==> config.mk <==
export PLATFORM = ihp-sg13g2
export DESIGN_NAME = elevator_motion_ctrl
export DESIGN_NICKNAME = d
export VERILOG_FILES = /design/src/rtl/elevator_motion_ctrl.sv
export SDC_FILE = /design/constraint.sdc
export NUM_CORES = 1
export LEC_CHECK = 0
export ABC_AREA = 1
export BUFFER_PORTS_ARGS = -buffer_cell sg13g2_buf_2
export CORE_MARGIN = 20
export CORE_UTILIZATION = 60
export DETAILED_ROUTE_END_ITERATION = 12
export HOLD_SLACK_MARGIN = 0.15
export PLACE_DENSITY = 0.83
export SLEW_MARGIN = 15
export SYNTH_ARGS = -nofsm -noshare
export SYNTH_HDL_FRONTEND = slang
export SYNTH_SLANG_ARGS = --single-unit
==> constraint.sdc <==
create_clock -name clk -period 2.63 [get_ports clk]
set_clock_uncertainty 0.05 [all_clocks]
set_input_delay 0.1315 -clock clk [delete_from_list [all_inputs] [get_ports clk]]
set_output_delay 0.1315 -clock clk [all_outputs]
set_load 0.005 [all_outputs]
==> src/rtl/elevator_motion_ctrl.sv <==
// Four-floor elevator motion controller.
// Latches floor calls into lamp-driving pending bits and moves the car one motor
// step per clock. Once a direction is chosen, the car keeps it while calls remain
// beyond the car, then it reverses. The door opens for a fixed number of cycles at
// each served floor. Every output is registered.
module elevator_motion_ctrl #(
  parameter int unsigned STEPS_PER_FLOOR = 8,  // 2..255
  parameter int unsigned DOOR_CYCLES     = 16  // 1..255
) (
  input  logic       clk,
  input  logic       rst,
  input  logic [3:0] req,
  output logic [1:0] direction,
  output logic [1:0] cur_floor,
  output logic       door_open,
  output logic [3:0] pending,
  output logic       busy
);

  typedef enum logic [1:0] {
    S_IDLE,
    S_UP,
    S_DOWN,
    S_DOOR
  } state_t;

  localparam logic [1:0] DIR_UP    = 2'b01;
  localparam logic [1:0] DIR_DOWN  = 2'b10;
  localparam logic [1:0] DIR_STOP  = 2'b11;
  localparam logic [7:0] STEP_LAST = 8'(STEPS_PER_FLOOR - 1);
  localparam logic [7:0] DOOR_LAST = 8'(DOOR_CYCLES - 1);

  state_t     state_q, state_d;
  logic [7:0] step_cnt_q;
  logic [7:0] door_cnt_q;
  logic       last_up_q;
  logic [1:0] cur_floor_q, floor_d;
  logic [3:0] pending_q, pending_d;
  logic [1:0] direction_q;
  logic       door_open_q;
  logic       busy_q;
  logic       arrive;
  logic       call_fwd;
  logic       call_back;

  // Any latched call on a floor strictly above f.
  function automatic logic calls_above(input logic [1:0] f, input logic [3:0] p);
    return |(p & (4'b1110 << f));
  endfunction

  // Any latched call on a floor strictly below f.
  function automatic logic calls_below(input logic [1:0] f, input logic [3:0] p);
    return |(p & ~(4'b1111 << f));
  endfunction

  // Next-state, arrival floor and next pending-call decode.
  always_comb begin
    // NOTE: every signal driven here gets a default first, so no path leaves it
    // unassigned and no latch is inferred.
    state_d   = state_q;
    floor_d   = cur_floor_q;
    arrive    = 1'b0;
    call_fwd  = 1'b0;
    call_back = 1'b0;
    unique case (state_q)
      S_IDLE: begin
        // A call at the current floor wins over any motion.
        if (pending_q[cur_floor_q]) begin
          state_d = S_DOOR;
        end else if (last_up_q && calls_above(cur_floor_q, pending_q)) begin
          state_d = S_UP;
        end else if (calls_below(cur_floor_q, pending_q)) begin
          state_d = S_DOWN;
        end else if (calls_above(cur_floor_q, pending_q)) begin
          state_d = S_UP;
        end
      end
      S_UP, S_DOWN: begin
        if (step_cnt_q == STEP_LAST) begin
          arrive    = 1'b1;
          floor_d   = (state_q == S_UP) ? cur_floor_q + 2'd1 : cur_floor_q - 2'd1;
          call_fwd  = (state_q == S_UP) ? calls_above(floor_d, pending_q)
                                        : calls_below(floor_d, pending_q);
          call_back = (state_q == S_UP) ? calls_below(floor_d, pending_q)
                                        : calls_above(floor_d, pending_q);
          if (pending_q[floor_d]) begin
            state_d = S_DOOR;
          end else if (call_fwd) begin
            state_d = state_q;
          end else if (call_back) begin
            state_d = (state_q == S_UP) ? S_DOWN : S_UP;
          end else begin
            state_d = S_IDLE;
          end
        end
      end
      S_DOOR: begin
        if (door_cnt_q == DOOR_LAST) state_d = S_IDLE;
      end
    endcase

    // Calls accumulate, but the floor the door is open at can never latch. The
    // edge that opens the door and the edge that closes it also drop that floor.
    pending_d = pending_q | req;
    if (state_q == S_DOOR || state_d == S_DOOR) pending_d[floor_d] = 1'b0;
  end

  // Controller state, counters and registered outputs; synchronous reset.
  always_ff @(posedge clk) begin
    // NOTE: sequential state uses non-blocking assignments so every register
    // samples its pre-edge value, independent of statement order.
    if (rst) begin
      state_q     <= S_IDLE;
      step_cnt_q  <= '0;
      door_cnt_q  <= '0;
      last_up_q   <= 1'b1;
      cur_floor_q <= '0;
      pending_q   <= '0;
      direction_q <= DIR_STOP;
      door_open_q <= 1'b0;
      busy_q      <= 1'b0;
    end else begin
      state_q     <= state_d;
      cur_floor_q <= floor_d;
      pending_q   <= pending_d;
      step_cnt_q  <= ((state_q == S_UP || state_q == S_DOWN) && !arrive) ?
                     step_cnt_q + 8'd1 : 8'd0;
      door_cnt_q  <= (state_q == S_DOOR && state_d == S_DOOR) ?
                     door_cnt_q + 8'd1 : 8'd0;
      if (state_d == S_UP)   last_up_q <= 1'b1;
      if (state_d == S_DOWN) last_up_q <= 1'b0;
      unique case (state_d)
        S_UP:    direction_q <= DIR_UP;
        S_DOWN:  direction_q <= DIR_DOWN;
        default: direction_q <= DIR_STOP;
      endcase
      door_open_q <= (state_d == S_DOOR);
      busy_q      <= (state_d != S_IDLE);
    end
  end

  assign direction = direction_q;
  assign cur_floor = cur_floor_q;
  assign door_open = door_open_q;
  assign pending   = pending_q;
  assign busy      = busy_q;

endmodule

# Word-level counts from Yosys, hierarchy flattened
# Cells that the tools add are included.
op_classes:
  add_sub_neg: 4
  magnitude_cmp: 4
  eq_ne: 8
  shift: 4
  muxes: 28
  bitwise: 11
  reduce_logical: 17
ops:
  columns: ["cell", "n"]
  rows:
  - ["2-bit two-way mux", 13]
  - ["4-bit bitwise AND", 5]
  - ["8-bit by 1-bit adder with 8-bit output (second input constant)", 2]
  - ["4-bit OR reduction", 4]
  - ["4-bit by 2-bit left shift with 4-bit output (first input constant)", 4]
  - ["4-bit inverter", 3]
  - ["2-bit by 3-bit < comparator with 1-bit output (second input constant)", 3]
  - ["1-bit two-way mux", 9]
  - ["2-bit == test (second input constant)", 4]
  - ["8-bit by 3-bit == test with 1-bit output (second input constant)", 1]
  - ["8-bit by 4-bit == test with 1-bit output (second input constant)", 1]
  - ["2-bit case mux with 3 select lines", 1]
  - ["2-bit OR reduction", 3]
  - ["1-bit binary-select mux with 2-bit select", 2]
  - ["2-bit by 1-bit == test with 1-bit output (second input constant)", 2]
  - ["1-bit logical AND", 4]
  - ["4-bit two-way mux", 1]
  - ["4-bit OR", 1]
  - ["2-bit case mux with 2 select lines", 1]
  - ["2-bit nonzero test", 2]
  - ["2-bit by 1-bit adder with 2-bit output (second input constant)", 1]
  - ["1-bit demux with 2-bit select", 1]
  - ["2-bit by 1-bit >= comparator with 1-bit output (second input constant)", 1]
  - ["2-bit logical NOT", 1]
  - ["other kinds (4)", 6]
word_totals:
  reg_bits: 29
  in_bits: 6
  output_inout_bits: 10
  elab_cells: 85

# Longest topological paths before layout
# Gate-level depths: netlist of run 1.
depth:
  ltp_word: 16
  mapped_depth: 17
  depth_no_buf: 17

# Worst setup path after synthesis of run 1
# No wires, ideal clock.
synth_path:
  path_type: "register -> register"
  startpoint: "reg state_q[1]"
  endpoint: "reg pending_q[0], in the netlist pending[0]"
  setup_ps: 123
  arrival_time_ps: 1081
  required_time_ps: 2457
  path_slack_ps: 1376
  path_stages_with_launch: 16
  n_path_buf: 0
  synth_period_minus_slack_ps: 1254
  cell_sequence: "dfrbpq_1 inv_1 nand3_1 nand3_1 nand2_2 nand2_2 nand2_2 a21oi_1 nand2_1 nand2_1 nand2_1 nand2_2 nand2_2 nand2_2 nand2_2 a21oi_1"
synth_between:
  elab_chain_cells: 15
  elab_cells_between_ends: 40
  cone_classes: "2 x order compare; 4 x eq/ne; 2 x shift; 21 x mux; 5 x bitwise; 6 x reduce/logical"
synth_lines:
  columns: ["element", "line_no", "rtl"]
  rows:
  - ["start: declaration", "33", "state_t state_q, state_d;"]
  - ["start signal: assignment", "123", "state_q <= state_d;"]
  - ["2-bit by 1-bit == test with 1-bit output", null, null]
  - ["2-bit two-way mux", "81", "floor_d = (state_q == S_UP) ? cur_floor_q + 2'd1 : cur_floor_q - 2'd1;"]
  - ["4-bit by 2-bit left shift with 4-bit output", "53", "return |(p & ~(4'b1111 << f));"]
  - ["4-bit inverter", "53", null]
  - ["4-bit bitwise AND", "53", null]
  - ["4-bit OR reduction", "53", null]
  - ["1-bit two-way mux", "84", "call_back = (state_q == S_UP) ? calls_below(floor_d, pending_q)"]
  - ["2-bit two-way mux", "90", "end else if (call_back) begin"]
  - ["2-bit two-way mux", "88", "end else if (call_fwd) begin"]
  - ["2-bit two-way mux", "86", "if (pending_q[floor_d]) begin"]
  - ["2-bit two-way mux", "79", "if (step_cnt_q == STEP_LAST) begin"]
  - ["2-bit case mux with 3 select lines", "65", "unique case (state_q)"]
  - ["2-bit == test", "105", "if (state_q == S_DOOR || state_d == S_DOOR) pending_d[floor_d] = 1'b0;"]
  - ["1-bit logical OR", "105", null]
  - ["4-bit two-way mux (*)", "105", null]
  - ["end signal: assignment", "125", "pending_q <= pending_d;"]
  - ["end: declaration", "38", "logic [3:0] pending_q, pending_d;"]
# Every way passes the cells marked *; elsewhere a longest branch is shown, timed or not. The select of a mux whose other input is x is not followed.
# A chain may end at the register's enable or synchronous reset.

# Worst setup path after layout of run 1
layout_path:
  startpoint: "reg cur_floor_q[0], in the netlist cur_floor[0]"
  endpoint: "reg pending_q[2], in the netlist pending[2]"
layout_between:
  elab_chain_cells: 15
  elab_cells_between_ends: 45
  cone_classes: "2 x add/sub; 2 x order compare; 1 x eq/ne; 4 x shift; 21 x mux; 8 x bitwise; 7 x reduce/logical"
layout_lines:
  columns: ["element", "line_no", "rtl"]
  rows:
  - ["start: declaration", "37", "logic [1:0] cur_floor_q, floor_d;"]
  - ["start signal: assignment", "124", "cur_floor_q <= floor_d;"]
  - ["2-bit by 1-bit subtractor with 2-bit output / 2-bit by 1-bit adder with 2-bit output (equally long branches)", "81", null]
  - ["2-bit two-way mux", "81", null]
  - ["4-bit by 2-bit left shift with 4-bit output", "53", null]
  - ["4-bit inverter", "53", null]
  - ["4-bit bitwise AND", "53", null]
  - ["4-bit OR reduction", "53", null]
  - ["1-bit two-way mux", "84", null]
  - ["2-bit two-way mux", "90", null]
  - ["2-bit two-way mux", "88", null]
  - ["2-bit two-way mux", "86", null]
  - ["2-bit two-way mux", "79", null]
  - ["2-bit case mux with 3 select lines", "65", null]
  - ["2-bit == test", "105", null]
  - ["1-bit logical OR", "105", null]
  - ["4-bit two-way mux (*)", "105", null]
# Marked as above.

==> results of run 1 <==
-- through the flow --
step | worst slack, ns | total power, mW | instance area [um^2]
6_report | 1.050 | 1.061 | 3324
5_1_grt | 0.8913 | 1.117 | 3324
4_1_cts | 1.058 | 1.066 | 3324
3_5_place_dp | 1.075 | 0.8974 | 3144
3_3_place_gp | 1.121 | 0.8948 | 3144
2_1_floorplan | 1.376 | 0.8489 | 3046
-- worst paths after layout --
kind	from	endpoint	slack [ns]	depth (start not counted)
max	cur_floor[0]$_SDFF_PP0_	pending[2]$_SDFF_PP0_	1.05	12
min	door_cnt_q[0]$_SDFF_PP0_	door_cnt_q[0]$_SDFF_PP0_	0.22	1
max reg2reg	cur_floor[0]$_SDFF_PP0_	pending[2]$_SDFF_PP0_	1.05	12
min reg2reg	door_cnt_q[0]$_SDFF_PP0_	door_cnt_q[0]$_SDFF_PP0_	0.22	1
-- registers in the layout (all words and copies together) (netlist names) --
name	flops
direction	2
cur_floor	2
step_cnt_q	8
door_open	1
last_up_q	1
state_q	2
busy	1
door_cnt_q	8
pending	4
-- synthesized netlist by cell type, drive strengths merged --
master / number
a21oi: 14
buf: 3
dfrbpq: 29
inv: 29
nand2: 53
nand2b: 1
nand3: 7
nand3b: 2
nor2: 30
nor2b: 5
nor3: 13
nor4: 2
o21ai: 13
tiehi: 1
xnor2: 2
-- per-layer routing --
layer	share of wire, %	track usage (%)
Metal2	55	13.44
Metal3	43	8.483
Metal4	2.1	0
Metal5	0	0
-- timing repair --
item,4_1_cts,5_1_grt
gates resized for setup,0,0
hold endpoints to repair,10,0
hold buffers,5,0
-- logic make-up after synthesis --
logic type                count (synthesis)
and+or+nand+nor                         113
buffers and inverters                    32
xor gates and xnor gates                  2
other                                     1
AOI/OAI and AO/OA                        27
DFF                                      29
-- power by group --
group          internal, mW  switching, mW  total, mW
combinational        0.0817          0.131      0.213
sequential            0.656         0.0267      0.683
clock                0.0702         0.0948      0.165
-- worst max-delay path, delay by kind of cell (launching register included) --
| family | cells | cell delay, ns |
|---|---|---|
| AOI/OAI and AO/OA | 3 | 0.29 |
| buffers and inverters | 2 | 0.26 |
| and+or+nand+nor | 7 | 0.64 |
| DFF | 1 | 0.21 |
-- cell type report --
class | instances | area [um^2]
Sequential cell | 29 | 1421
Multi-Input combinational cell | 142 | 1210
Fill cell | 198 | 1087
Timing Repair Buffer | 21 | 225.0
Tie cell | 29 | 210.5
Inverter | 29 | 159.7
Clock buffer | 9 | 81.65
Clock inverter | 3 | 16.33
==> metrics.txt, run 1 <==
# TYPE chip_impl_metric gauge
chip_impl_info{name="status",value="finished clean"} 1
chip_impl_metric{name="maximum_clock_frequency",unit="MHz"} 632.9
chip_impl_metric{name="wl",unit="mm"} 4.249
chip_impl_metric{name="max-cap-violations",unit=""} 0
chip_impl_metric{name="synth.ff_latch_count",unit=""} 29
chip_impl_metric{name="post-place-cells",unit=""} 245
chip_impl_info{name="mostFrequentLayoutCell",value="sg13g2_nand2_1"} 1
chip_impl_info{name="synth.largest_area_cell",value="sg13g2_dfrbpq_1"} 1
chip_impl_metric{name="core_area",unit="mm^2"} 0.004411
chip_impl_info{name="critPathCaptureType",value="register"} 1
chip_impl_metric{name="ratio_of_final_minimum_period_to_clock_period",unit="%"} 60.08
chip_impl_metric{name="synth_simple_gate_area_share",unit="%"} 32.93
chip_impl_metric{name="cts_made_buffers",unit=""} 9
chip_impl_metric{name="gp_routability_congestion",unit=""} 0.4818
chip_impl_metric{name="avgViaCountPerCell",unit=""} 5.092
chip_impl_metric{name="dpl.hpwl",unit="mm"} 3.276
chip_impl_metric{name="drt-metal2-wl",unit="mm"} 2.351
chip_impl_info{name="setup_repair_after_global_routing_missed_its_margin",value="false"} 1
chip_impl_metric{name="ir_drop",unit="mV"} 3.911
chip_impl_metric{name="finish.net_count",unit=""} 267
chip_impl_metric{name="distinct_cells_synth",unit=""} 20
chip_impl_metric{name="worst-endpoint-arrival",unit="ns"} 1.63
chip_impl_metric{name="die-width",unit="um"} 108.8
chip_impl_metric{name="grt_pass1_vias",unit=""} 1314
chip_impl_info{name="synth_area_leaders",value="sg13g2_dfrbpq_1, sg13g2_nand2_1, sg13g2_nor2_1"} 1
chip_impl_metric{name="final-instance-count-excl-fill",unit=""} 262
chip_impl_metric{name="synth.top_cell.area_share",unit="%"} 49.97
chip_impl_metric{name="period_minus_slack",unit="ns"} 1.580
chip_impl_metric{name="grt_usage",unit="%"} 5.327
chip_impl_metric{name="post_synth_mux_area_share",unit="%"} 0
chip_impl_metric{name="tightest_hold_margin",unit="ns"} 0.2199
chip_impl_metric{name="critical-path-max-stage-delay",unit="ns"} 0.21
chip_impl_metric{name="slew_viol_final",unit=""} 0
chip_impl_metric{name="fin_util",unit="%"} 75.36
chip_impl_metric{name="hold_viol",unit=""} 0
chip_impl_metric{name="avgRoutedWirePerCell",unit="um"} 16.22
chip_impl_metric{name="htreeDepth",unit=""} 3
chip_impl_metric{name="synth-warning-count",unit=""} 1
chip_impl_metric{name="critical_path_peak_fanout",unit=""} 7
chip_impl_metric{name="cts.path.max_buffers",unit=""} 2
chip_impl_metric{name="synthXorXnorAreaFrac",unit="%"} 1.021
chip_impl_info{name="crit_path_frequent_cell",value="sg13g2_nand2_2"} 1
chip_impl_metric{name="die_outline_area",unit="mm^2"} 0.01185
chip_impl_metric{name="dr_wl_metal4",unit="um"} 88
chip_impl_metric{name="grt-ovfl-total",unit=""} 0
chip_impl_metric{name="wire_length_of_the_first_global_routing_pass",unit="mm"} 7.135
chip_impl_metric{name="drc",unit=""} 0
chip_impl_metric{name="power.leakage",unit="nW"} 83.02
chip_impl_metric{name="worst_slew_margin_rel",unit="%"} 88.27
chip_impl_metric{name="post_synth.cell_area_avg",unit="um^2"} 13.94
chip_impl_metric{name="dr_wl_metal3",unit="mm"} 1.809
chip_impl_metric{name="clk_pin_slew",unit="ns"} 0.04
chip_impl_metric{name="num_tap_cells",unit=""} 0
chip_impl_info{name="synth_comb_area_leader",value="simple AND/OR/NAND/NOR gates"} 1
chip_impl_metric{name="cts.repair_timing.setup_buffer_count",unit=""} 0
chip_impl_metric{name="layout-area-overhead-vs-synth",unit="%"} 16.91
chip_impl_metric{name="clk-insertion-delay-late",unit="ns"} 0.23
chip_impl_info{name="critPathLaunchType",value="register"} 1
chip_impl_metric{name="pin_count_of_the_biggest_net_entering_global_routing",unit=""} 9
chip_impl_metric{name="report.final.setup_viol",unit=""} 0
chip_impl_metric{name="crit_required",unit="ns"} 2.68
chip_impl_metric{name="drt_iter0_drc",unit=""} 47
chip_impl_metric{name="die_y",unit="um"} 108.8
chip_impl_metric{name="synth_cells",unit=""} 204
chip_impl_metric{name="post_route_cells_drive_above_1_share",unit="%"} 14.89
chip_impl_info{name="timing.setup.critical_path_class",value="reg -> reg"} 1
chip_impl_metric{name="tightest_slew",unit="ns"} 0.2941
chip_impl_info{name="cp_cell_sequence",value="buf_1 > inv_2 > nand2_1 > nand3b_1 > a21oi_1 > nor2b_1 > o21ai_1 > nor2b_1 > nand2_2 > nand2_2 > nand2_2 > a21oi_1"} 1
chip_impl_metric{name="antenna_violations_before_repair",unit=""} 0
chip_impl_metric{name="power.density",unit="mW/mm^2"} 319.0
chip_impl_metric{name="seq_area_frac_synth",unit="%"} 49.97
chip_impl_metric{name="syn_area",unit="mm^2"} 0.002843
chip_impl_metric{name="drv_fanout",unit=""} 0
chip_impl_info{name="worst_hold_path_type",value="reg -> reg"} 1
chip_impl_metric{name="clock_sink_count",unit=""} 29
chip_impl_metric{name="fin_tns_setup",unit="ns"} 0
chip_impl_metric{name="rows",unit=""} 17
chip_impl_metric{name="share_of_the_synthesized_area_in_compound_gates_ao_oa_aoi_oai",unit="%"} 8.615
chip_impl_info{name="cts_tree",value="built"} 1
chip_impl_info{name="most-common-layout-cells",value="sg13g2_nand2_1, sg13g2_inv_1, sg13g2_nor2_1, sg13g2_dfrbpq_1, sg13g2_tiehi"} 1
chip_impl_metric{name="floorplan.io_pins",unit=""} 16
chip_impl_metric{name="dr_total_vias",unit=""} 1334
chip_impl_info{name="critPathSlowestCell",value="sg13g2_dfrbpq_1"} 1
chip_impl_metric{name="detail-route-antenna-nets",unit=""} 0
chip_impl_metric{name="drtPass1Iterations",unit=""} 4
chip_impl_info{name="clock-root-buffer",value="sg13g2_buf_2"} 1
chip_impl_metric{name="insertedDiodeCount",unit=""} 0
chip_impl_metric{name="portBuffers",unit=""} 15
chip_impl_metric{name="floorplan.initialDensity",unit="%"} 64.46
Power figures use the tool's default switching activity.
==> run 2, diff against run 1 <==
--- a/config.mk
+++ b/config.mk
@@ -8,10 +8,10 @@
 export ABC_AREA = 1
 export BUFFER_PORTS_ARGS = -buffer_cell sg13g2_buf_2
 export CORE_MARGIN = 20
-export CORE_UTILIZATION = 60
+export CORE_UTILIZATION = 52
 export DETAILED_ROUTE_END_ITERATION = 12
 export HOLD_SLACK_MARGIN = 0.15
-export PLACE_DENSITY = 0.83
+export PLACE_DENSITY = 0.76
 export SLEW_MARGIN = 15
 export SYNTH_ARGS = -nofsm -noshare
 export SYNTH_HDL_FRONTEND = slang
==> constraint.sdc (replaced) <==
create_clock -name clk -period 1.36 [get_ports clk]
set_clock_uncertainty 0.05 [all_clocks]
set_input_delay 0.068 -clock clk [delete_from_list [all_inputs] [get_ports clk]]
set_output_delay 0.068 -clock clk [all_outputs]
set_load 0.005 [all_outputs]
==> run 2 against run 1 <==
Net effect: critical path depth rose by 2; global-route usage rose by 0.23 points; final cell count rose by 6.9%; hold slack got worse by 0.0036 ns; die area rose by 9.6%; the run now ends with setup timing unresolved; non-clock buffer count rose by 18; critical path type unchanged; register-to-register slack got worse by 1.1 ns; via count rose by 4.9%; wire length rose by 14%; core utilization fell by 3.5 points.
==> metrics.txt, run 2 (synthesized netlist as in run 1, its figures left out) <==
# TYPE chip_impl_metric gauge
chip_impl_info{name="status",value="finished with violations"} 1
chip_impl_info{name="violations",value="setup timing"} 1
chip_impl_info{name="crit-reg2reg-capture",value="pending[2]$_SDFF_PP0_"} 1
chip_impl_metric{name="dpl.hpwl",unit="mm"} 3.552
chip_impl_info{name="most-common-layout-cells",value="sg13g2_nand2_1, sg13g2_tiehi, sg13g2_inv_1"} 1
chip_impl_metric{name="clock_sink_count",unit=""} 29
chip_impl_info{name="mostFrequentLayoutCell",value="sg13g2_nand2_1"} 1
chip_impl_metric{name="layout-area-overhead-vs-synth",unit="%"} 26.29
chip_impl_metric{name="power.leakage",unit="nW"} 103.6
chip_impl_metric{name="rows",unit=""} 18
chip_impl_metric{name="reg_to_reg_slack_setup",unit="ns"} -0.05
chip_impl_metric{name="tightest_slew",unit="ns"} 0.2209
chip_impl_metric{name="grt-ovfl-total",unit=""} 0
chip_impl_metric{name="drtPass1Iterations",unit=""} 4
chip_impl_metric{name="wire_length_of_the_first_global_routing_pass",unit="mm"} 7.632
chip_impl_metric{name="drc",unit=""} 0
chip_impl_metric{name="report.final.setup_viol",unit=""} 5
chip_impl_info{name="worst_hold_path_type",value="reg -> reg"} 1
chip_impl_metric{name="clk-insertion-delay-late",unit="ns"} 0.22
chip_impl_metric{name="ratio_of_final_minimum_period_to_clock_period",unit="%"} 103.9
chip_impl_metric{name="dr_total_vias",unit=""} 1400
chip_impl_metric{name="final_area",unit="mm^2"} 0.003591
chip_impl_metric{name="grt_usage",unit="%"} 5.560
chip_impl_metric{name="detail-route-antenna-nets",unit=""} 0
chip_impl_metric{name="pin_count_of_the_biggest_net_entering_global_routing",unit=""} 9
chip_impl_metric{name="die_y",unit="um"} 113.9
chip_impl_info{name="critPathCaptureType",value="register"} 1
chip_impl_metric{name="cts_made_buffers",unit=""} 9
chip_impl_metric{name="worst-endpoint-arrival",unit="ns"} 1.45
chip_impl_metric{name="rr_worst_depth",unit=""} 14
chip_impl_metric{name="maximum_clock_frequency",unit="MHz"} 707.8
chip_impl_metric{name="cts.path.max_buffers",unit=""} 2
chip_impl_metric{name="drv_fanout",unit=""} 0
chip_impl_info{name="cp-endpoint",value="pending[2]$_SDFF_PP0_"} 1
chip_impl_metric{name="avgViaCountPerCell",unit=""} 5.000
chip_impl_metric{name="fill_count",unit=""} 259
chip_impl_info{name="cts_tree",value="built"} 1
chip_impl_metric{name="portBuffers",unit=""} 15
chip_impl_metric{name="avgRoutedWirePerCell",unit="um"} 17.32
chip_impl_metric{name="period_minus_slack",unit="ns"} 1.413
chip_impl_metric{name="power.density",unit="mW/mm^2"} 634.2
chip_impl_metric{name="grt_pass1_vias",unit=""} 1371
chip_impl_metric{name="finish.net_count",unit=""} 285
chip_impl_metric{name="critical_path_peak_fanout",unit=""} 4
chip_impl_metric{name="drt_iter0_drc",unit=""} 54
chip_impl_metric{name="postPlaceCellArea",unit="mm^2"} 0.003217
chip_impl_metric{name="die_outline_area",unit="mm^2"} 0.01298
chip_impl_info{name="critPathLaunchType",value="register"} 1
chip_impl_metric{name="fin_util",unit="%"} 71.86
chip_impl_metric{name="crit_required",unit="ns"} 1.40
chip_impl_metric{name="die-width",unit="um"} 113.9
chip_impl_metric{name="fin_total_pwr",unit="mW"} 2.277
chip_impl_info{name="timing.setup.critical_path_class",value="reg -> reg"} 1
chip_impl_metric{name="htreeDepth",unit=""} 3
chip_impl_metric{name="floorplan.initialDensity",unit="%"} 56.90
chip_impl_metric{name="floorplan.io_pins",unit=""} 16
chip_impl_metric{name="ir_drop",unit="mV"} 12.26
chip_impl_metric{name="core_area",unit="mm^2"} 0.004997
chip_impl_metric{name="hold_viol",unit=""} 0
chip_impl_metric{name="max-cap-violations",unit=""} 0
chip_impl_metric{name="worst_slew_margin_rel",unit="%"} 91.19
chip_impl_metric{name="slew_viol_final",unit=""} 0
chip_impl_metric{name="post_route_cells_drive_above_1_share",unit="%"} 21.43
chip_impl_metric{name="antenna_violations_before_repair",unit=""} 0
chip_impl_info{name="clock-root-buffer",value="sg13g2_buf_4"} 1
chip_impl_metric{name="gp_routability_congestion",unit=""} 0.4531
chip_impl_metric{name="clk_pin_slew",unit="ns"} 0.04
chip_impl_info{name="setup_repair_after_global_routing_missed_its_margin",value="true"} 1
chip_impl_info{name="cp-startpoint",value="state_q[0]$_SDFF_PP0_"} 1
chip_impl_info{name="launch_point_of_the_worst_reg_to_reg_path",value="state_q[0]$_SDFF_PP0_"} 1
chip_impl_metric{name="num_tap_cells",unit=""} 0
chip_impl_metric{name="insertedDiodeCount",unit=""} 0
chip_impl_metric{name="wl",unit="mm"} 4.849
chip_impl_metric{name="post-route-worst-setup-slack",unit="ns"} -0.05280
run 2: cell count changes in the layout (fill, tap and decap cells not counted), sizes merged:
cell  previous run  this run
buf             25        43
run 2: worst min-delay path by stage:
stage / cells after the start / endpoint / slack, ns / startpoint
after floorplan: 1 / cur_floor[0]$_SDFF_PP0_ / 0.07 / rst
after global placement: 2 / state_q[0]$_SDFF_PP0_ / 0.20 / rst
after detailed placement: 2 / state_q[0]$_SDFF_PP0_ / 0.20 / rst
after CTS: 1 / step_cnt_q[0]$_SDFF_PP0_ / 0.22 / step_cnt_q[0]$_SDFF_PP0_
after global routing: 1 / step_cnt_q[0]$_SDFF_PP0_ / 0.24 / step_cnt_q[0]$_SDFF_PP0_
final: 1 / step_cnt_q[0]$_SDFF_PP0_ / 0.22 / step_cnt_q[0]$_SDFF_PP0_
run 2: metrics by stage:
| stage | cells | worst slack, ns | setup TNS [ns] | hold WS, ns |
|---|---|---|---|---|
| floorplan | 232 | 0.1055 | 0 | 0.07385 |
| global placement | 255 | 0.02427 | 0 | 0.1957 |
| detailed placement | 255 | -0.01310 | -0.03501 | 0.1960 |
| CTS | 273 | 0.002967 | 0 | 0.2207 |
| global route | 280 | -0.1828 | -1.430 | 0.2359 |
| finish | 280 | -0.05280 | -0.1569 | 0.2163 |
run 2: critical path, cell delays in order, from the launching register on:
cell and delay [ns]:
sg13g2_dfrbpq_2 0.21, sg13g2_nand3_1 0.14, sg13g2_nand3_1 0.12, sg13g2_nand2_2 0.09
sg13g2_nand2_2 0.04, sg13g2_nand2_2 0.07, sg13g2_nand2_1 0.04, sg13g2_nand2_1 0.05
sg13g2_o21ai_1 0.04, sg13g2_nand2_1 0.08, sg13g2_nand2_2 0.04, sg13g2_nand2_2 0.07
sg13g2_nand2_2 0.05, sg13g2_nand2_2 0.09, sg13g2_a21oi_2 0.09
run 2: power by group:
group	internal (mW)	switching, mW	total (mW)
Clock	0.248	0.195	0.443
Combinational	0.207	0.313	0.520
Sequential	1.27	0.0394	1.31
Total	1.73	0.547	2.28
run 2: layout make-up:
type	instances	area (um^2)	share of cell area [%]
Sequential cell	29	1426	39.72
Multi-Input combinational cell	142	1261	35.12
Timing Repair Buffer	39	381.0	10.61
Tie cell	29	210.5	5.862
Inverter	29	165.1	4.598
Clock buffer	9	130.6	3.638
Clock inverter	3	16.33	0.4548
run 2: repair_timing:
action,CTS,global route
endpoints found under the setup margin,7,15
pin swaps,4,11
gates resized for setup,5,16
setup buffers,1,7
hold buffers,5,0
hold endpoints to repair,10,0
run 2: per-layer routing:
metal | part of all wire [%] | global-route usage [%] | routed length [um] | vias to the layer above
Metal1 | - | - | - | 791
Metal2 | 59 | 14.96 | 2857 | 599
Metal3 | 40 | 8.149 | 1946 | 10
Metal4 | 0.95 | 0 | 46 | 0
Metal5 | 0 | 0 | 0 | -
==> run 3, diff against run 2 <==
--- a/config.mk
+++ b/config.mk
@@ -7,11 +7,14 @@
 export LEC_CHECK = 0
 export ABC_AREA = 1
 export BUFFER_PORTS_ARGS = -buffer_cell sg13g2_buf_2
+export CELL_PAD_IN_SITES_DETAIL_PLACEMENT = 0
+export CELL_PAD_IN_SITES_GLOBAL_PLACEMENT = 1
 export CORE_MARGIN = 20
-export CORE_UTILIZATION = 52
+export CORE_UTILIZATION = 41
 export DETAILED_ROUTE_END_ITERATION = 12
 export HOLD_SLACK_MARGIN = 0.15
-export PLACE_DENSITY = 0.76
+export PLACE_DENSITY_LB_ADDON = 0.1
+export REMOVE_ABC_BUFFERS = 1
 export SLEW_MARGIN = 15
 export SYNTH_ARGS = -nofsm -noshare
 export SYNTH_HDL_FRONTEND = slang
==> run 3 against run 2 <==
Net effect: the run still ends with setup timing unresolved; via count up 0.86%; first-iteration DRC count down 28%; register-to-register slack better by 0.03 ns; maximum frequency up 2.5%; count of clock-buffer cells in the layout unchanged; sequential share of layout area down 0.41 points; highest routed layer unchanged; critical path depth up 1; flip-flop and latch count unchanged; combinational power up 7.7%; power up 2.1%; wire length down 2.7%; design area up 0.91%; critical path type unchanged.
==> metrics.txt, run 3 (synthesized netlist as in run 1, its figures left out) <==
# TYPE chip_impl_metric gauge
chip_impl_metric{name="insertedDiodeCount",unit=""} 0
chip_impl_metric{name="clock_sink_count",unit=""} 29
chip_impl_metric{name="tightest_hold_margin",unit="ns"} 0.2195
chip_impl_metric{name="power.leakage",unit="nW"} 196.9
chip_impl_info{name="crit-reg2reg-capture",value="pending[2]$_SDFF_PP0_"} 1
chip_impl_metric{name="die_y",unit="um"} 123.3
chip_impl_metric{name="drv_fanout",unit=""} 0
chip_impl_metric{name="report.final.setup_viol",unit=""} 4
chip_impl_metric{name="avgViaCountPerCell",unit=""} 4.937
chip_impl_metric{name="cts.path.max_buffers",unit=""} 2
chip_impl_metric{name="timing.hold.worst_path_depth",unit=""} 1
chip_impl_metric{name="crit_buf_inv",unit=""} 2
chip_impl_info{name="launch_point_of_the_worst_reg_to_reg_path",value="state_q[1]$_SDFF_PP0_"} 1
chip_impl_metric{name="crit_required",unit="ns"} 1.41
chip_impl_metric{name="post_route_cells_drive_above_1_share",unit="%"} 20.63
chip_impl_metric{name="slew_viol_final",unit=""} 0
chip_impl_metric{name="gp_routability_congestion",unit=""} 0.4736
chip_impl_info{name="critPathSlowestCell",value="sg13g2_dfrbpq_1"} 1
chip_impl_metric{name="seq_area",unit="mm^2"} 0.001424
chip_impl_info{name="critPathLaunchType",value="register"} 1
chip_impl_metric{name="ratio_of_final_minimum_period_to_clock_period",unit="%"} 101.4
chip_impl_info{name="cp_cell_sequence",value="inv_2 > nand3_1 > nand2_2 > nand2_2 > nand2_2 > nand2_2 > nand2_2 > inv_1 > o21ai_1 > nand2_1 > nand2_2 > nand2_2 > nand2_2 > nand2_2 > a21oi_2"} 1
chip_impl_metric{name="clk_pin_slew",unit="ns"} 0.04
chip_impl_metric{name="worst_slew_margin_rel",unit="%"} 92.32
chip_impl_metric{name="grt_pass1_vias",unit=""} 1444
chip_impl_metric{name="cts_made_buffers",unit=""} 9
chip_impl_metric{name="dpl.hpwl",unit="mm"} 3.607
chip_impl_metric{name="worst-endpoint-arrival",unit="ns"} 1.43
chip_impl_metric{name="grt_usage",unit="%"} 4.668
chip_impl_metric{name="multi_input_area",unit="mm^2"} 0.001272
chip_impl_metric{name="wl",unit="mm"} 4.719
chip_impl_metric{name="maximum_clock_frequency",unit="MHz"} 725.3
chip_impl_metric{name="avgRoutedWirePerCell",unit="um"} 16.50
chip_impl_metric{name="drt_iter0_drc",unit=""} 39
chip_impl_info{name="violations",value="setup timing"} 1
chip_impl_info{name="worst_hold_path_type",value="reg -> reg"} 1
chip_impl_metric{name="fin_util",unit="%"} 54.97
chip_impl_metric{name="grt-ovfl-total",unit=""} 0
chip_impl_metric{name="ir_drop",unit="mV"} 6.606
chip_impl_info{name="most-common-layout-cells",value="sg13g2_nand2_1, sg13g2_inv_1, sg13g2_tiehi"} 1
chip_impl_metric{name="clk-insertion-delay-late",unit="ns"} 0.22
chip_impl_metric{name="finish.net_count",unit=""} 291
chip_impl_metric{name="reg_to_reg_slack_setup",unit="ns"} -0.02
chip_impl_metric{name="rr_worst_depth",unit=""} 15
chip_impl_info{name="cp-endpoint",value="pending[2]$_SDFF_PP0_"} 1
chip_impl_metric{name="die-width",unit="um"} 123.3
chip_impl_metric{name="htreeDepth",unit=""} 3
chip_impl_metric{name="cp_num_cells",unit=""} 15
chip_impl_metric{name="critical-path-max-stage-delay",unit="ns"} 0.18
chip_impl_info{name="cp-startpoint",value="state_q[1]$_SDFF_PP0_"} 1
chip_impl_metric{name="die_outline_area",unit="mm^2"} 0.01520
chip_impl_metric{name="pin_count_of_the_biggest_net_entering_global_routing",unit=""} 9
chip_impl_metric{name="drtPass1Iterations",unit=""} 4
chip_impl_metric{name="fill_count",unit=""} 402
chip_impl_metric{name="layout-area-overhead-vs-synth",unit="%"} 27.44
chip_impl_metric{name="dr_total_vias",unit=""} 1412
chip_impl_metric{name="max-cap-violations",unit=""} 0
chip_impl_metric{name="detail-route-antenna-nets",unit=""} 0
chip_impl_info{name="crit_path_frequent_cell",value="sg13g2_nand2_2"} 1
chip_impl_metric{name="fin_total_pwr",unit="mW"} 2.324
chip_impl_info{name="status",value="finished with violations"} 1
chip_impl_metric{name="tightest_slew",unit="ns"} 0.1926
chip_impl_metric{name="floorplan.initialDensity",unit="%"} 43.13
chip_impl_metric{name="core_area",unit="mm^2"} 0.006592
chip_impl_info{name="timing.setup.critical_path_class",value="reg -> reg"} 1
chip_impl_metric{name="hold_viol",unit=""} 0
chip_impl_metric{name="antenna_violations_before_repair",unit=""} 0
chip_impl_metric{name="drc",unit=""} 0
chip_impl_info{name="cts_tree",value="built"} 1
chip_impl_metric{name="power.density",unit="mW/mm^2"} 641.5
chip_impl_metric{name="post-route-worst-setup-slack",unit="ns"} -0.01875
chip_impl_metric{name="period_minus_slack",unit="ns"} 1.379
chip_impl_info{name="category_of_cells_accounting_for_the_largest_share_of_critical_path_delay",value="simple AND/OR/NAND/NOR gates"} 1
chip_impl_metric{name="wire_length_of_the_first_global_routing_pass",unit="mm"} 7.862
chip_impl_metric{name="floorplan.io_pins",unit=""} 16
chip_impl_info{name="clock-root-buffer",value="sg13g2_buf_4"} 1
chip_impl_metric{name="portBuffers",unit=""} 15
chip_impl_metric{name="num_tap_cells",unit=""} 0
chip_impl_metric{name="rows",unit=""} 21
chip_impl_info{name="mostFrequentLayoutCell",value="sg13g2_nand2_1"} 1
chip_impl_info{name="critPathCaptureType",value="register"} 1
chip_impl_metric{name="critical_path_peak_fanout",unit=""} 4
chip_impl_info{name="setup_repair_after_global_routing_missed_its_margin",value="true"} 1
run 3: cell count changes in the layout (fill, tap and decap cells not counted), sizes merged:
| cell | change |
|---|---|
| buf | +6 |
run 3: where the power goes:
group / switching (mW) / internal (mW)
clock network: 0.206 / 0.248
logic: 0.326 / 0.234
registers: 0.0356 / 1.27
total: 0.568 / 1.76
run 3: worst register-to-register path: cells and delay by family (launching register included):
kind / cells / stage delay, ns
DFF: 1 / 0.18
AOI/OAI and AO/OA: 2 / 0.17
buffers and inverters: 2 / 0.07
and+or+nand+nor: 11 / 0.78
run 3: metrics by stage:
stage | cells | instance area, um^2 | setup WS (ns) | setup TNS (ns)
floorplan | 229 | 3001 | 0.1021 | 0
detailed placement | 260 | 3253 | -0.02707 | -0.09893
finish | 286 | 3623 | -0.01875 | -0.05552
CTS | 277 | 3484 | 0.007048 | 0
global route | 286 | 3623 | -0.1429 | -1.081
global placement | 260 | 3253 | -0.03026 | -0.1575
run 3: how the worst min path moves through the flow:
stage,endpoint,startpoint,slack (ns)
2_1_floorplan,cur_floor[0]$_SDFF_PP0_,rst,0.07
3_3_place_gp,cur_floor[0]$_SDFF_PP0_,rst,0.19
3_5_place_dp,cur_floor[0]$_SDFF_PP0_,rst,0.19
4_1_cts,door_cnt_q[0]$_SDFF_PP0_,door_cnt_q[0]$_SDFF_PP0_,0.22
5_1_grt,door_cnt_q[0]$_SDFF_PP0_,door_cnt_q[0]$_SDFF_PP0_,0.23
6_report,door_cnt_q[0]$_SDFF_PP0_,door_cnt_q[0]$_SDFF_PP0_,0.22
run 3: metal layers:
layer | wire length (um) | GRT usage [%] | vias up
Metal4 | 62 | 0 | 0
Metal1 | - | - | 803
Metal3 | 1991 | 7.471 | 21
Metal5 | 0 | 0 | -
Metal2 | 2665 | 11.72 | 588
run 3: what timing repair did:
action,CTS,global route
hold buffers,5,0
setup buffers,0,9
gates resized for setup,1,19
setup endpoints to repair,6,12
pin swaps,0,14
endpoints found under the hold margin,10,0
run 3: layout make-up:
cell class,count,area share [%]
tie,29,5.809
multi-input combinational,142,35.10
timing repair buffer,45,11.12
clock inverter,3,0.4507
sequential,29,39.31
inverter,29,4.607
clock buffer,9,3.605
